This design was run with a modified .lib file in place of the original IHP SG13G2 PDK's. Gate delays, capacitances and power were changed (see the excerpt below), so these are not the results of the original IHP SG13G2. The PDK's .lef, .gds and wire RC files are unchanged.

[src/rtl/memarb_pkg.sv]
// Shared types and constants for the IF/MEM memory bus arbiter: FSM encoding,
// bus access sizes, reset instruction and the saturating-increment helper.
package memarb_pkg;

   typedef enum logic [1:0] {
      ST_IDLE  = 2'd0,
      ST_DATA  = 2'd1,
      ST_FETCH = 2'd2,
      ST_DONE  = 2'd3
   } state_e;

   localparam logic [1:0]  SIZE_B   = 2'd0;
   localparam logic [1:0]  SIZE_H   = 2'd1;
   localparam logic [1:0]  SIZE_W   = 2'd2;

   localparam logic [31:0] NOP_INST = 32'h0000_0013;
   localparam logic [31:0] CNT_MAX  = 32'hFFFF_FFFF;

   function automatic logic [31:0] sat_inc(input logic [31:0] v);
      return (v == CNT_MAX) ? v : v + 32'd1;
   endfunction

endpackage

[src/rtl/mem_arbiter_stall_counter.sv]
// stall_counter: saturating 32-bit event counter, one cycle from en to count.
// Exists only when MEMARB_STALL_COUNT_EN is defined; no backpressure.
`ifdef MEMARB_STALL_COUNT_EN
module stall_counter
   import memarb_pkg::*;
(
   input  logic        clk,
   input  logic        reset,
   input  logic        en,
   output logic [31:0] count
);

   logic [31:0] cnt_q;
   logic [31:0] cnt_d;

   always_comb begin
      cnt_d = cnt_q;
      if (en) begin
         cnt_d = sat_inc(cnt_q);
      end
   end

   always_ff @(posedge clk or posedge reset) begin
      if (reset) begin
         cnt_q <= '0;
      end else begin
         cnt_q <= cnt_d;
      end
   end

   assign count = cnt_q;

endmodule
`endif

[src/rtl/mem_arbiter.sv]
// mem_arbiter: one shared bus per pipeline step, data access then fetch; stalls until DONE.
// Bus request held until i_busAck (any wait count); optional o_stallCount via MEMARB_STALL_COUNT_EN.
module mem_arbiter
   import memarb_pkg::*;
(
   input  logic        clk,
   input  logic        reset,
   input  logic [31:0] Fi_PC,
   input  logic        Fi_fetchReq,
   input  logic        Mi_memRead,
   input  logic        Mi_memWrite,
   input  logic [31:0] Mi_addr,
   input  logic [31:0] Mi_writeData,
   input  logic [1:0]  Mi_memSize,
   output logic [31:0] Fo_inst,
   output logic [31:0] Mo_readData,
   output logic        o_memStall,
   output logic        o_busReq,
   output logic        o_busWrite,
   output logic [31:0] o_busAddr,
   output logic [31:0] o_busWData,
   output logic [1:0]  o_busSize,
`ifdef MEMARB_STALL_COUNT_EN
   output logic [31:0] o_stallCount,
`endif
   input  logic        i_busAck,
   input  logic [31:0] i_busRData
);

   state_e      state_q, state_d;
   logic [31:0] inst_q, inst_d;
   logic [31:0] rdata_q, rdata_d;
   logic        ls_req;

   assign ls_req = Mi_memRead | Mi_memWrite;

   // Bus outputs depend only on state and the held pipeline inputs, never on i_busAck.
   always_comb begin
      state_d    = state_q;
      inst_d     = inst_q;
      rdata_d    = rdata_q;
      o_memStall = 1'b1;
      o_busReq   = 1'b0;
      o_busWrite = 1'b0;
      o_busAddr  = '0;
      o_busWData = '0;
      o_busSize  = '0;

      case (state_q)
         ST_IDLE: begin
            o_memStall = ls_req | Fi_fetchReq;
            if (ls_req) begin
               state_d = ST_DATA;
            end else if (Fi_fetchReq) begin
               state_d = ST_FETCH;
            end
         end
         ST_DATA: begin
            o_busReq   = 1'b1;
            o_busWrite = Mi_memWrite;
            o_busAddr  = Mi_addr;
            o_busWData = Mi_writeData;
            o_busSize  = Mi_memSize;
            if (i_busAck) begin
               if (Mi_memRead) begin
                  rdata_d = i_busRData;
               end
               state_d = Fi_fetchReq ? ST_FETCH : ST_DONE;
            end
         end
         ST_FETCH: begin
            o_busReq  = 1'b1;
            o_busAddr = Fi_PC;
            o_busSize = SIZE_W;
            if (i_busAck) begin
               inst_d  = i_busRData;
               state_d = ST_DONE;
            end
         end
         ST_DONE: begin
            o_memStall = 1'b0;
            state_d    = ST_IDLE;
         end
         default: begin
            state_d = ST_IDLE;
         end
      endcase
   end

   always_ff @(posedge clk or posedge reset) begin
      if (reset) begin
         state_q <= ST_IDLE;
         inst_q  <= NOP_INST;
         rdata_q <= '0;
      end else begin
         state_q <= state_d;
         inst_q  <= inst_d;
         rdata_q <= rdata_d;
      end
   end

   assign Fo_inst     = inst_q;
   assign Mo_readData = rdata_q;

`ifdef MEMARB_STALL_COUNT_EN
   stall_counter u_stall_cnt (
      .clk   (clk),
      .reset (reset),
      .en    (o_memStall),
      .count (o_stallCount)
   );
`endif

endmodule

[config.mk]
export PLATFORM = ihp-sg13g2
export DESIGN_NAME = mem_arbiter
export DESIGN_NICKNAME = d
export VERILOG_FILES = /design/src/rtl/memarb_pkg.sv /design/src/rtl/mem_arbiter_stall_counter.sv /design/src/rtl/mem_arbiter.sv
export SDC_FILE = /design/constraint.sdc
export NUM_CORES = 1
export LEC_CHECK = 0
export ABC_AREA = 1
export BUFFER_PORTS_ARGS = -buffer_cell sg13g2_buf_4
export CORE_MARGIN = 35
export CORE_UTILIZATION = 36
export DETAILED_ROUTE_END_ITERATION = 12
export GPL_TIMING_DRIVEN = 1
export LIB_FILES = /design/modified/sg13g2_stdcell_typ_1p20V_25C.lib
export PLACE_DENSITY_LB_ADDON = 0.2
export SYNTH_ARGS = -nofsm -noshare
export SYNTH_HDL_FRONTEND = slang
export SYNTH_SLANG_ARGS = --single-unit
[constraint.sdc]
create_clock -name clk -period 1.5 [get_ports clk]
set_input_delay 0.225 -clock clk [delete_from_list [all_inputs] [get_ports clk]]
set_output_delay 0.225 -clock clk [all_outputs]
set_load 0.02 [all_outputs]
[ihp-sg13g2_excerpts/config.mk]
# From ihp-sg13g2/config.mk (excerpt)
# The design's config.mk overrides what is set with ?=.
export DONT_USE_CELLS += \
sg13g2_lgcp_1 \
sg13g2_sighold \
sg13g2_slgcp_1 \
sg13g2_dfrbp_2
export IO_PLACER_V ?= Metal2
export IO_PLACER_H ?= Metal3
export CORE_MARGIN ?= 17.5
export PLACE_DENSITY ?= 0.65
export MIN_ROUTING_LAYER    ?= Metal2
export MAX_ROUTING_LAYER    ?= Metal5
[ihp-sg13g2_excerpts/tech.lef]
# From ihp-sg13g2/lef/sg13g2_tech.lef (excerpt)
LAYER Metal1
  TYPE ROUTING ;
  DIRECTION HORIZONTAL ;
  PITCH 0.42 ;
  WIDTH 0.16 ;
END Metal1
LAYER Metal2
  TYPE ROUTING ;
  DIRECTION VERTICAL ;
  PITCH 0.48 ;
  WIDTH 0.20 ;
END Metal2
LAYER Metal3
  TYPE ROUTING ;
  DIRECTION HORIZONTAL ;
  PITCH 0.42 ;
  WIDTH 0.20 ;
END Metal3
LAYER Metal4
  TYPE ROUTING ;
  DIRECTION VERTICAL ;
  PITCH 0.48 ;
  WIDTH 0.20 ;
END Metal4
LAYER Metal5
  TYPE ROUTING ;
  DIRECTION HORIZONTAL ;
  PITCH 0.42 ;
  WIDTH 0.20 ;
END Metal5
# From ihp-sg13g2/lef/sg13g2_stdcell.lef (excerpt)
SITE CoreSite
  CLASS CORE ;
  SIZE 0.48 BY 3.78 ;
END CoreSite
[ihp-sg13g2_excerpts/setRC.tcl]
# From ihp-sg13g2/setRC.tcl (excerpt)
# Resistance in kohm and capacitance in pF, per um of wire. Final timing uses extracted values instead.
set_layer_rc -layer Metal2 -resistance 2.53519E-03 -capacitance 1.69121E-04
set_layer_rc -layer Metal3 -resistance 1.54329E-03 -capacitance 1.82832E-04
set_layer_rc -layer Metal4 -resistance 6.31424E-04 -capacitance 1.66454E-04
set_layer_rc -layer Metal5 -resistance 6.84051E-04 -capacitance 8.57431E-05
set_wire_rc -signal -resistance 2.07259E-03 -capacitance 1.73072E-04
set_wire_rc -clock -resistance 2.48603E-03 -capacitance 1.44812E-04
[ihp-sg13g2_excerpts/modified/cells.lib]
/* modified .lib (not the original values) */
/* Excerpt of the modified library that the flow read. It holds, for a selection of cell families,
   the type with the most instances after synthesis. It also covers part of the worst setup path
   after layout. Some of that path's arcs have their delay table, with only the index points near
   the path's slews and loads. Where several tables fit an arc's edges, the slowest sets its delay;
   tables that set no delay on this path are left out. The other tables are samples, cut to their
   first index points. Other cells, attributes and tables are omitted. */
/* /design/modified/sg13g2_stdcell_typ_1p20V_25C.lib (modified) */
library (sg13g2_stdcell_typ_1p20V_25C) {
  delay_model : table_lookup;
  capacitive_load_unit (1,pf);
  leakage_power_unit : "1pW";
  time_unit : "1ns";
  voltage_unit : "1V";
  nom_voltage : 1.2;
  power_lut_template (POWER_7x7ds1) {
    variable_1 : input_transition_time;
    variable_2 : total_output_net_capacitance;
  }
  lu_table_template (TIMING_DELAY_7x7ds1) {
    variable_1 : input_net_transition;
    variable_2 : total_output_net_capacitance;
  }
  power_lut_template (passive_POWER_7x1ds1) {
    variable_1 : input_transition_time;
  }
  cell (sg13g2_a21oi_1) {
    area : 9.072;
    cell_leakage_power : 100.74;
    pin (Y) {
      direction : "output";
      function : "!((A1*A2)+B1)";
      timing () {
        related_pin : "A1";
        timing_sense : negative_unate;
        timing_type : combinational;
        cell_rise (TIMING_DELAY_7x7ds1) {
          index_1 ("0.0186, 0.0966, 0.174");
          index_2 ("0.001, 0.0234");
          values ( \
            "0.0417501, 0.159046", \
            "0.0646565, 0.187934", \
            "0.0771956, 0.212222" \
          );
        }
      }
    }
    pin (A1) {
      direction : "input";
      capacitance : 0.00247141;
    }
    pin (A2) {
      direction : "input";
      capacitance : 0.00250058;
    }
    pin (B1) {
      direction : "input";
      capacitance : 0.0023602;
    }
  }
  cell (sg13g2_and3_1) {
    area : 12.7008;
    cell_leakage_power : 170.128;
    pin (X) {
      direction : "output";
      function : "(A*B*C)";
      timing () {
        related_pin : "A";
        timing_sense : positive_unate;
        timing_type : combinational;
        cell_rise (TIMING_DELAY_7x7ds1) {
          index_1 ("0.0186, 0.0966, 0.174");
          index_2 ("0.001, 0.0234, 0.039");
          values ( \
            "0.0719203, 0.132406, 0.167577", \
            "0.09736, 0.158254, 0.193655", \
            "0.115879, 0.178002, 0.21342" \
          );
        }
      }
    }
    pin (A) {
      direction : "input";
      capacitance : 0.00266251;
    }
    pin (B) {
      direction : "input";
      capacitance : 0.00264013;
    }
    pin (C) {
      direction : "input";
      capacitance : 0.0026486;
    }
  }
  cell (sg13g2_buf_4) {
    area : 14.5152;
    cell_leakage_power : 563.381;
    pin (X) {
      direction : "output";
      function : "A";
    }
    pin (A) {
      direction : "input";
      capacitance : 0.0029247;
    }
  }
  cell (sg13g2_buf_8) {
    area : 23.5872;
    pin (X) {
      direction : "output";
      function : "A";
      timing () {
        related_pin : "A";
        timing_sense : positive_unate;
        timing_type : combinational;
        cell_rise (TIMING_DELAY_7x7ds1) {
          index_1 ("0.0186, 0.0966, 0.174, 0.3294");
          index_2 ("0.001, 0.1872, 0.312");
          values ( \
            "0.0715141, 0.16475, 0.2209", \
            "0.119908, 0.21465, 0.270609", \
            "0.151393, 0.248648, 0.304486", \
            "0.19692, 0.299887, 0.355274" \
          );
        }
      }
    }
    pin (A) {
      direction : "input";
      capacitance : 0.00676697;
    }
  }
  cell (sg13g2_dfrbpq_1) {
    area : 48.9888;
    cell_leakage_power : 939.349;
    pin (Q) {
      direction : "output";
      function : "IQ";
    }
    pin (CLK) {
      direction : "input";
      capacitance : 0.00216035;
      internal_power () {
        rise_power (passive_POWER_7x1ds1) {
          index_1 ("0.0186, 0.0966, 0.174");
          values ( \
            "0.0159074, 0.0153511, 0.0153891" \
          );
        }
      }
    }
    pin (D) {
      direction : "input";
      capacitance : 0.0011073;
    }
    pin (RESET_B) {
      direction : "input";
      capacitance : 0.00396759;
    }
    ff (IQ,IQN) {
      clear : "RESET_B'";
      clocked_on : "CLK";
      next_state : "D";
    }
  }
  cell (sg13g2_dfrbpq_2) {
    area : 50.8032;
    pin (Q) {
      direction : "output";
      function : "IQ";
      timing () {
        related_pin : "CLK";
        timing_sense : non_unate;
        timing_type : rising_edge;
        cell_rise (TIMING_DELAY_7x7ds1) {
          index_1 ("0.0186, 0.0966");
          index_2 ("0.001, 0.0468, 0.078");
          values ( \
            "0.204324, 0.291879, 0.345021", \
            "0.250134, 0.337678, 0.390779" \
          );
        }
      }
    }
    pin (CLK) {
      direction : "input";
      capacitance : 0.00216767;
    }
    pin (D) {
      direction : "input";
      capacitance : 0.00111016;
    }
    pin (RESET_B) {
      direction : "input";
      capacitance : 0.00400196;
    }
    ff (IQ,IQN) {
      clear : "RESET_B'";
      clocked_on : "CLK";
      next_state : "D";
    }
  }
  cell (sg13g2_inv_1) {
    area : 5.4432;
    cell_leakage_power : 61.7431;
    pin (Y) {
      direction : "output";
      function : "!(A)";
    }
    pin (A) {
      direction : "input";
      capacitance : 0.00283878;
    }
  }
  cell (sg13g2_inv_4) {
    area : 10.8864;
    pin (Y) {
      direction : "output";
      function : "!(A)";
      timing () {
        related_pin : "A";
        timing_sense : negative_unate;
        timing_type : combinational;
        cell_fall (TIMING_DELAY_7x7ds1) {
          index_1 ("0.0186, 0.0966, 0.174");
          index_2 ("0.001, 0.0936");
          values ( \
            "0.0208187, 0.0923063", \
            "0.0409348, 0.150627", \
            "0.0511154, 0.194083" \
          );
        }
      }
    }
    pin (A) {
      direction : "input";
      capacitance : 0.0111089;
    }
  }
  cell (sg13g2_nand2_1) {
    area : 7.2576;
    cell_leakage_power : 86.1203;
    pin (Y) {
      direction : "output";
      function : "!(A*B)";
      timing () {
        related_pin : "A";
        timing_sense : negative_unate;
        timing_type : combinational;
        cell_fall (TIMING_DELAY_7x7ds1) {
          index_1 ("0.0186, 0.0966");
          index_2 ("0.001, 0.0234");
          values ( \
            "0.0340687, 0.14028", \
            "0.0598123, 0.187127" \
          );
        }
      }
      internal_power () {
        related_pin : "B";
        rise_power (POWER_7x7ds1) {
          index_1 ("0.0186, 0.0966, 0.174");
          index_2 ("0.001, 0.0234, 0.039");
          values ( \
            "0.00230178, 0.00247588, 0.00244675", \
            "0.00212177, 0.00231524, 0.00232138", \
            "0.00225905, 0.00224248, 0.00228626" \
          );
        }
      }
    }
    pin (A) {
      direction : "input";
      capacitance : 0.00245304;
    }
    pin (B) {
      direction : "input";
      capacitance : 0.0025314;
    }
  }
  cell (sg13g2_nor2_2) {
    area : 10.8864;
    pin (Y) {
      direction : "output";
      function : "!(A+B)";
      timing () {
        related_pin : "B";
        timing_sense : negative_unate;
        timing_type : combinational;
        cell_rise (TIMING_DELAY_7x7ds1) {
          index_1 ("0.0186, 0.0966");
          index_2 ("0.001, 0.0234");
          values ( \
            "0.0391367, 0.12514", \
            "0.064997, 0.167885" \
          );
        }
      }
    }
    pin (A) {
      direction : "input";
      capacitance : 0.00586135;
    }
    pin (B) {
      direction : "input";
      capacitance : 0.00566036;
    }
  }
  cell (sg13g2_nor2b_1) {
    area : 9.072;
    cell_leakage_power : 201.9;
    pin (Y) {
      direction : "output";
      function : "!(A+!B_N)";
    }
    pin (A) {
      direction : "input";
      capacitance : 0.00295271;
    }
    pin (B_N) {
      direction : "input";
      capacitance : 0.00228859;
    }
  }
  cell (sg13g2_o21ai_1) {
    area : 9.072;
    cell_leakage_power : 149.435;
    pin (Y) {
      direction : "output";
      function : "!((A1+A2)*B1)";
      timing () {
        related_pin : "B1";
        timing_sense : negative_unate;
        timing_type : combinational;
        when : "(!A1 * A2)";
        cell_rise (TIMING_DELAY_7x7ds1) {
          index_1 ("0.0186, 0.0966");
          index_2 ("0.001, 0.0234, 0.039");
          values ( \
            "0.0199206, 0.0789359, 0.118675", \
            "0.0379939, 0.111915, 0.152518" \
          );
        }
      }
      internal_power () {
        related_pin : "B1";
        rise_power (POWER_7x7ds1) {
          index_1 ("0.0186, 0.0966, 0.174");
          index_2 ("0.001, 0.0234, 0.039");
          values ( \
            "0.00198506, 0.00258703, 0.00257809", \
            "0.00180529, 0.00231037, 0.00235605", \
            "0.00197909, 0.00214082, 0.00230064" \
          );
        }
      }
    }
    pin (A1) {
      direction : "input";
      capacitance : 0.00293325;
    }
    pin (A2) {
      direction : "input";
      capacitance : 0.00290632;
    }
    pin (B1) {
      direction : "input";
      capacitance : 0.00279238;
    }
  }
  cell (sg13g2_or3_1) {
    area : 12.7008;
    cell_leakage_power : 164.596;
    pin (X) {
      direction : "output";
      function : "(A+B+C)";
      timing () {
        related_pin : "A";
        timing_sense : positive_unate;
        timing_type : combinational;
        cell_rise (TIMING_DELAY_7x7ds1) {
          index_1 ("0.0186, 0.0966, 0.174");
          index_2 ("0.001, 0.0234, 0.039");
          values ( \
            "0.0445439, 0.0912159, 0.121376", \
            "0.072755, 0.119699, 0.149831", \
            "0.0919349, 0.139633, 0.169739" \
          );
        }
      }
    }
    pin (A) {
      direction : "input";
      capacitance : 0.00212727;
    }
    pin (B) {
      direction : "input";
      capacitance : 0.00207266;
    }
    pin (C) {
      direction : "input";
      capacitance : 0.00197053;
    }
  }
  cell (sg13g2_xor2_1) {
    area : 14.5152;
    cell_leakage_power : 194.058;
    pin (X) {
      direction : "output";
      function : "(A^B)";
      timing () {
        related_pin : "A";
        timing_sense : non_unate;
        timing_type : combinational;
        cell_rise (TIMING_DELAY_7x7ds1) {
          index_1 ("0.0186, 0.0966, 0.174");
          index_2 ("0.001, 0.0234, 0.039");
          values ( \
            "0.0405211, 0.13156, 0.193913", \
            "0.0602643, 0.154399, 0.216955", \
            "0.0723465, 0.173625, 0.236704" \
          );
        }
      }
    }
    pin (A) {
      direction : "input";
      capacitance : 0.00430895;
    }
    pin (B) {
      direction : "input";
      capacitance : 0.00385171;
    }
  }
}
Results with the modified .lib:
# Word-level counts from Yosys, hierarchy flattened
# Cells that the tools add are included.
[op_classes]
multipliers = 0
eq_ne = 6
reduce_logical = 5
shifts = 0
n_addsub = 0
n_bitwise = 2
div = 0
muxes = 12
magnitude_cmp = 0
[op_table]
columns = ["cell", "n"]
rows = [
  ["one-hot mux 32 bit (2 select lines)", 1],
  ["2-to-1 mux 32 bit", 1],
  ["2-to-1 mux 2 bit", 4],
  ["one-hot mux 2 bit (4 select lines)", 1],
  ["AND reduction 3 bit", 2],
  ["equality test 2 bit, second input constant", 2],
  ["inequality test 2 bit, second input constant", 2],
  ["one-hot mux 2 bit (2 select lines)", 1],
  ["2-to-1 mux 1 bit", 3],
  ["inequality test 3 bit, second input constant", 1],
  ["equality test 2 x 1 -> 1 bit, second input constant", 1],
  ["logical NOT 2 bit", 1],
  ["bitwise OR 1 bit", 2],
  ["one-hot mux 1 bit (2 select lines)", 1],
  ["AND reduction 2 bit", 1],
  ["OR reduction 2 bit", 1],
]
[totals]
input_bits = 136
reg_bits = 66
word_cells = 28
memories = 0
mem_bits_rw = 0
mem_bits_ro = 0
latchBits = 0
output_inout_bits = 133

# Longest topological paths before layout
[logic_depth]
ltp_word = 3
mapped_depth = 7
depth_no_buf = 5

# Worst setup path after synthesis
# No wires, ideal clock.
[synth_timing]
path_type = "register to output"
startpoint = "reg state_q[1]"
endpoint = "out o_busAddr[0]"
required_ns = 1.275
path_buffers = 2
arrival_time_ns = 0.872
slack_ns = 0.403
stages_incl_launch_ff = 6
cell_sequence = "dfrbpq_1 > inv_1 > nand2_2 > buf_2 > buf_2 > o21ai_1"
[synth_between]
elab_chain_len = 2
[synth_rtl]
columns = ["element", "line", "text"]
rows = [
  ["start, declared", "mem_arbiter.sv:30", "state_e state_q, state_d;"],
  ["start signal, assigned", "mem_arbiter.sv:96", "state_q <= state_d;"],
  ["equality test 2 bit / equality test 2 x 1 -> 1 bit (equally long branches)", "mem_arbiter.sv:49", "case (state_q)"],
  ["one-hot mux 32 bit (2 select lines) *", "mem_arbiter.sv:49", ""],
  ["end, declared", "mem_arbiter.sv:20", "output logic [31:0] o_busAddr,"],
]
# Every way passes the cells marked *; elsewhere a longest branch is shown, timed or not.

# Worst setup path in the final report
[layout_timing]
startpoint = "reg state_q[1]"
endpoint = "out o_busAddr[10]"
# The elaborated chain is that of the path after synthesis.

# Use of the excerpt's cells after synthesis
[synth_cell_usage]
columns = ["lib_cell", "n", "area_um2"]
rows = [
  ["inv_1", 73, 397.4],
  ["nand2_1", 72, 522.5],
  ["o21ai_1", 69, 626.0],
  ["dfrbpq_1", 66, 3233.3],
  ["nor2b_1", 35, 317.5],
  ["a21oi_1", 32, 290.3],
  ["buf_4", 8, 116.1],
  ["buf_8", 3, 70.8],
  ["nor2_2", 2, 21.8],
  ["xor2_1", 1, 14.5],
  ["and3_1", 1, 12.7],
  ["or3_1", 1, 12.7],
  ["other types (5)", 46, 357.4],
  ["total", 409, 5993.0],
]

# Cell delays on the worst setup path of the routed design
# Extracted parasitics: loads include the wires, and delays are computed at the effective capacitance, not at the whole load.
[layout_path_start]
path_type = "register to output"
launch_clk_at_ns = 0.3792
[layout_path_arcs]
columns = ["lib_cell", "arc", "edges", "wire_delay_in_ns", "input_slew_ns", "load_pF", "cell_delay_ns", "t_out_ns"]
rows = [
  ["dfrbpq_2", "CLK -> Q", "rise -> rise", 0.0000, 0.0389, 0.0196, 0.2516, 0.6308],
  ["inv_4", "A -> Y", "rise -> fall", 0.0004, 0.0636, 0.0166, 0.0482, 0.6794],
  ["nor2_2", "B -> Y", "fall -> rise", 0.0001, 0.0326, 0.0187, 0.1140, 0.7935],
  ["buf_8", "A -> X", "rise -> rise", 0.0002, 0.1175, 0.0579, 0.1574, 0.9511],
  ["buf_8", "A -> X", "rise -> rise", 0.0003, 0.0564, 0.0170, 0.1030, 1.0544],
  ["nand2_1", "A -> Y", "rise -> fall", 0.0001, 0.0301, 0.0093, 0.0784, 1.1329],
  ["o21ai_1", "B1 -> Y", "fall -> rise", 0.0001, 0.0723, 0.0109, 0.0630, 1.1960],
  ["buf_8", "A -> X", "rise -> rise", 0.0002, 0.1074, 0.0321, 0.1399, 1.3361],
]
[layout_path_end]
arrival_time_ns = 1.3372
required_ns = 1.2750
slack_ns = -0.0622

Results with the modified .lib:
==> results by group <==
Timing
  – Clk_skew: 0.00558 ns
  – Final hold violations: 0
  – Crit share post-route: 104%
  – RSZ-0062 raised after global routing: true
  – WHS: about 0.042 ns
  – Final setup violation count: 29
  – Worst setup margin: -0.0622 ns
  – Fin crit period: 1.56 ns
  – Final Max Slew Viols: 0
  – Pins over their fanout limit: 1
  – Max Freq: 640 MHz
  – Least-Margin Pin Slew: approximately 0.23 ns
  – Worst slew margin: a little over 90%

Critical path
  – Cell Chain, Critical Path: inv_4, nor2_2, buf_8, buf_8, nand2_1, o21ai_1, buf_8
  – Crit path required time: ~1.3 ns
  – Crit-path max cell delay: 0.25 ns
  – Reg2reg start: state_q[1]$_DFFE_PP0P_
  – Worst setup EP type: output pin
  – Delay-heaviest family, CP: buffers and inverters
  – CP Buf/Inv Count: 4
  – Worst path slowest cell: dfrbpq_2
  – Critical path fanouts, max: 6
  – WS Path Type: reg -> out
  – Worst Setup SP: state_q[1]$_DFFE_PP0P_
  – Critical Path Start Type: flip-flop
  – Most frequent CP cell: buf_8
  – Worst EP arrival: approximately 1.3 ns

Global routing
  – Initial antenna violation count: 0
  – First-pass GRT wire length: between 30 and 40 mm
  – Vias in the first global route: 3894
  – GRT overflow: 0
  – Largest net degree at the start of global routing: 17
  – Total GRT Usage: approximately 8.3%

Logic synthesis
  – Simple-Gate Fraction of Synth Area: 18.6%
  – Post-synth top area share: between 50% and 60%
  – Syn Std Cell Area: approximately 6000 sq um
  – Largest family of logic cells by synthesized area: simple AND/OR/NAND/NOR gates
  – Cell taking the most area after synthesis: dfrbpq_1
  – Synth top area cells: dfrbpq_1, o21ai_1, nand2_1
  – Post-synthesis mux area share: 0%
  – Avg Inst Size Synth: 14.7 sq um
  – XOR/XNOR Fraction of Synth Area: less than 1%
  – Register bit total from synthesis: between 60 and 70
  – Warning count from the yosys run: 1
  – Mapped Nets: approximately 550
  – Gate Count Post-Synth: 409
  – Post-synthesis sequential area ratio: approximately 54%
  – Compound-gate portion of the synthesized area: approximately 16%
  – Synth unique cells: 17

Placed design
  – Placer Congestion: 0.668
  – Cell Area, Placed: between 10000 and 15000 sq um
  – Dpl hpwl: roughly 22 mm
  – Port Buffer Count: around 270
  – Placed insts: ~710
  – Dpl ws: approximately 0.1 ns

Outcome
  – Failing checks: fanout limit, setup timing
  – Status: complete, but fails checks

Power and ir drop
  – Leakage: roughly 700 nW
  – Total chip power: about 13 mW
  – Worst IR Drop VDD: between 10 and 15 mV
  – P per Cell Area: between 1000 and 1500 nW/um^2

Die
  – Width of the die: 199 um
  – DIE AREA: ~40000 sq um
  – Rows: 33
  – Core Area: around 16000 sq um
  – N_taps: 0
  – Initial Utilization: between 30% and 40%
  – Die Height: between 150 and 200 um
  – I/O Pins: 269

Routing
  – Detailed Routing Iterations Pass 1: 4
  – WL Metal3: about 11 mm
  – Final wirelength: between 20 and 30 mm
  – WL Metal4: ~530 um
  – DR WL/cell: 35.4 um
  – DRT iter0 DRCs: ~310
  – Routed via count: a little under 4000
  – WL Metal2: roughly 15 mm
  – Post-route ant nets: 0
  – Via/cell ratio: ~5.1
  – Remaining routing DRC violations: 0

Clock network
  – Worst-Skew Late Latency: approximately 0.38 ns
  – CTS HTree Levels: 4
  – CTS Buf Count: 17
  – Worst-path clk slew: 0.04 ns
  – CTS sink cnt: between 60 and 70
  – CTS Buffer Depth: 2
  – CTS tree: done
  – Clock root cell: buf_4

Worst hold path
  – Hold Crit Class: in -> reg
  – Hold_sp: i_busRData[17]

Final layout
  – Final std cells w/o fill: approximately 760
  – ANT cells: 0
  – NumNets Final: 879
  – Ratio of cells with drive above 1 in the final layout: approximately half
  – Area delta synth->final: 95.3%
  – FILL cells: between 700 and 800
  – Post-route cell area: between 10000 and 15000 sq um

Flow run
  – Max-Cap Viols: 0
[tightest hold or removal path: stages]
cell and delay [ns]:
buf_4 0.07, inv_1 0.05, o21ai_1 0.04
[flip-flops by register name, indices dropped and copies added (netlist names)]
name	flops
Fo_inst	32
Mo_readData	32
state_q	2
[layer usage]
layer	vias to the layer above	GRT usage, %	part of all wire, %
Metal2	1832	21.3	57
Metal5	-	0	0
Metal3	50	12.8	41
Metal4	0	0	2.0
Metal1	1989	-	-
[per-stage QoR]
step,util [%],setup TNS [ns]
floorplan,-,0
global placement,62.4,0
detailed placement,62.4,0
CTS,68.7,-0.253
global route,72.9,-5.19
finish,72.9,-0.526
[Yosys cell counts, drive strengths merged]
| master | n |
|---|---|
| nand2 | 73 |
| buf | 25 |
| o21ai | 69 |
| dfrbpq | 66 |
| xor2 | 1 |
| a21oi | 32 |
| nor2b | 35 |
| or3 | 1 |
| a21o | 1 |
| and3 | 1 |
| inv | 73 |
| nor2 | 32 |
[cell type report]
type	instances	area, sq um	share of cell area [%]
Timing Repair Buffer	340	5330	45.5
Inverter	73	405	3.46
Clock buffer	31	519	4.43
Sequential cell	66	3240	27.7
Multi-Input combinational cell	245	2220	18.9
[power by group]
group | internal, mW | switching (mW)
Sequential | 5.06 | 0.288
Combinational | 3.85 | 2.59
Clock | 1.25 | 0.439
Total | 10.2 | 3.32
[cell families (layout without fill, tap and decap cells)]
group | after synthesis | in the layout
and+or+nand+nor | 142 | 142
AOI/OAI and AO/OA | 102 | 102
buffers and inverters | 98 | 444
DFF | 66 | 66
xor gates and xnor gates | 1 | 1
[layout by cell type (no fill, tap or decap), types with 2 or more instances in the layout]
master,synthesis,layout
buf_1,6,49
dfrbpq_1,66,64
nor2b_1,35,17
buf_8,3,76
inv_1,73,71
buf_4,8,219
nand2_2,1,26
nand2_1,72,47
buf_16,0,7
a21oi_1,32,32
buf_2,8,17
nor2_2,2,2
nor2b_2,0,18
o21ai_1,69,69
dlygate4sd3_1,0,3
nor2_1,30,30
dfrbpq_2,0,2
[repair_timing]
item	4_1_cts	5_1_grt
setup buffers	9	3
hold buffers	3	0
hold endpoints to repair	3	0
setup endpoints to repair	67	66
pin swaps	2	4
gates resized for setup	62	87
[final timing paths]
path,to,slack (ns),cells past startpoint
max reg2reg,Mo_readData[15]$_DFFE_PP0P_,0.12,8
min reg2reg,Fo_inst[17]$_DFFE_PP0P_,0.33,2
min in group asynchronous,Fo_inst[10]$_DFFE_PP0P_,0.29,3
max,o_busAddr[10],-0.06,7
min,Fo_inst[17]$_DFFE_PP0P_,0.04,3
max in group asynchronous,Mo_readData[24]$_DFFE_PP0P_,0.82,4
Power figures use the tool's default switching activity.
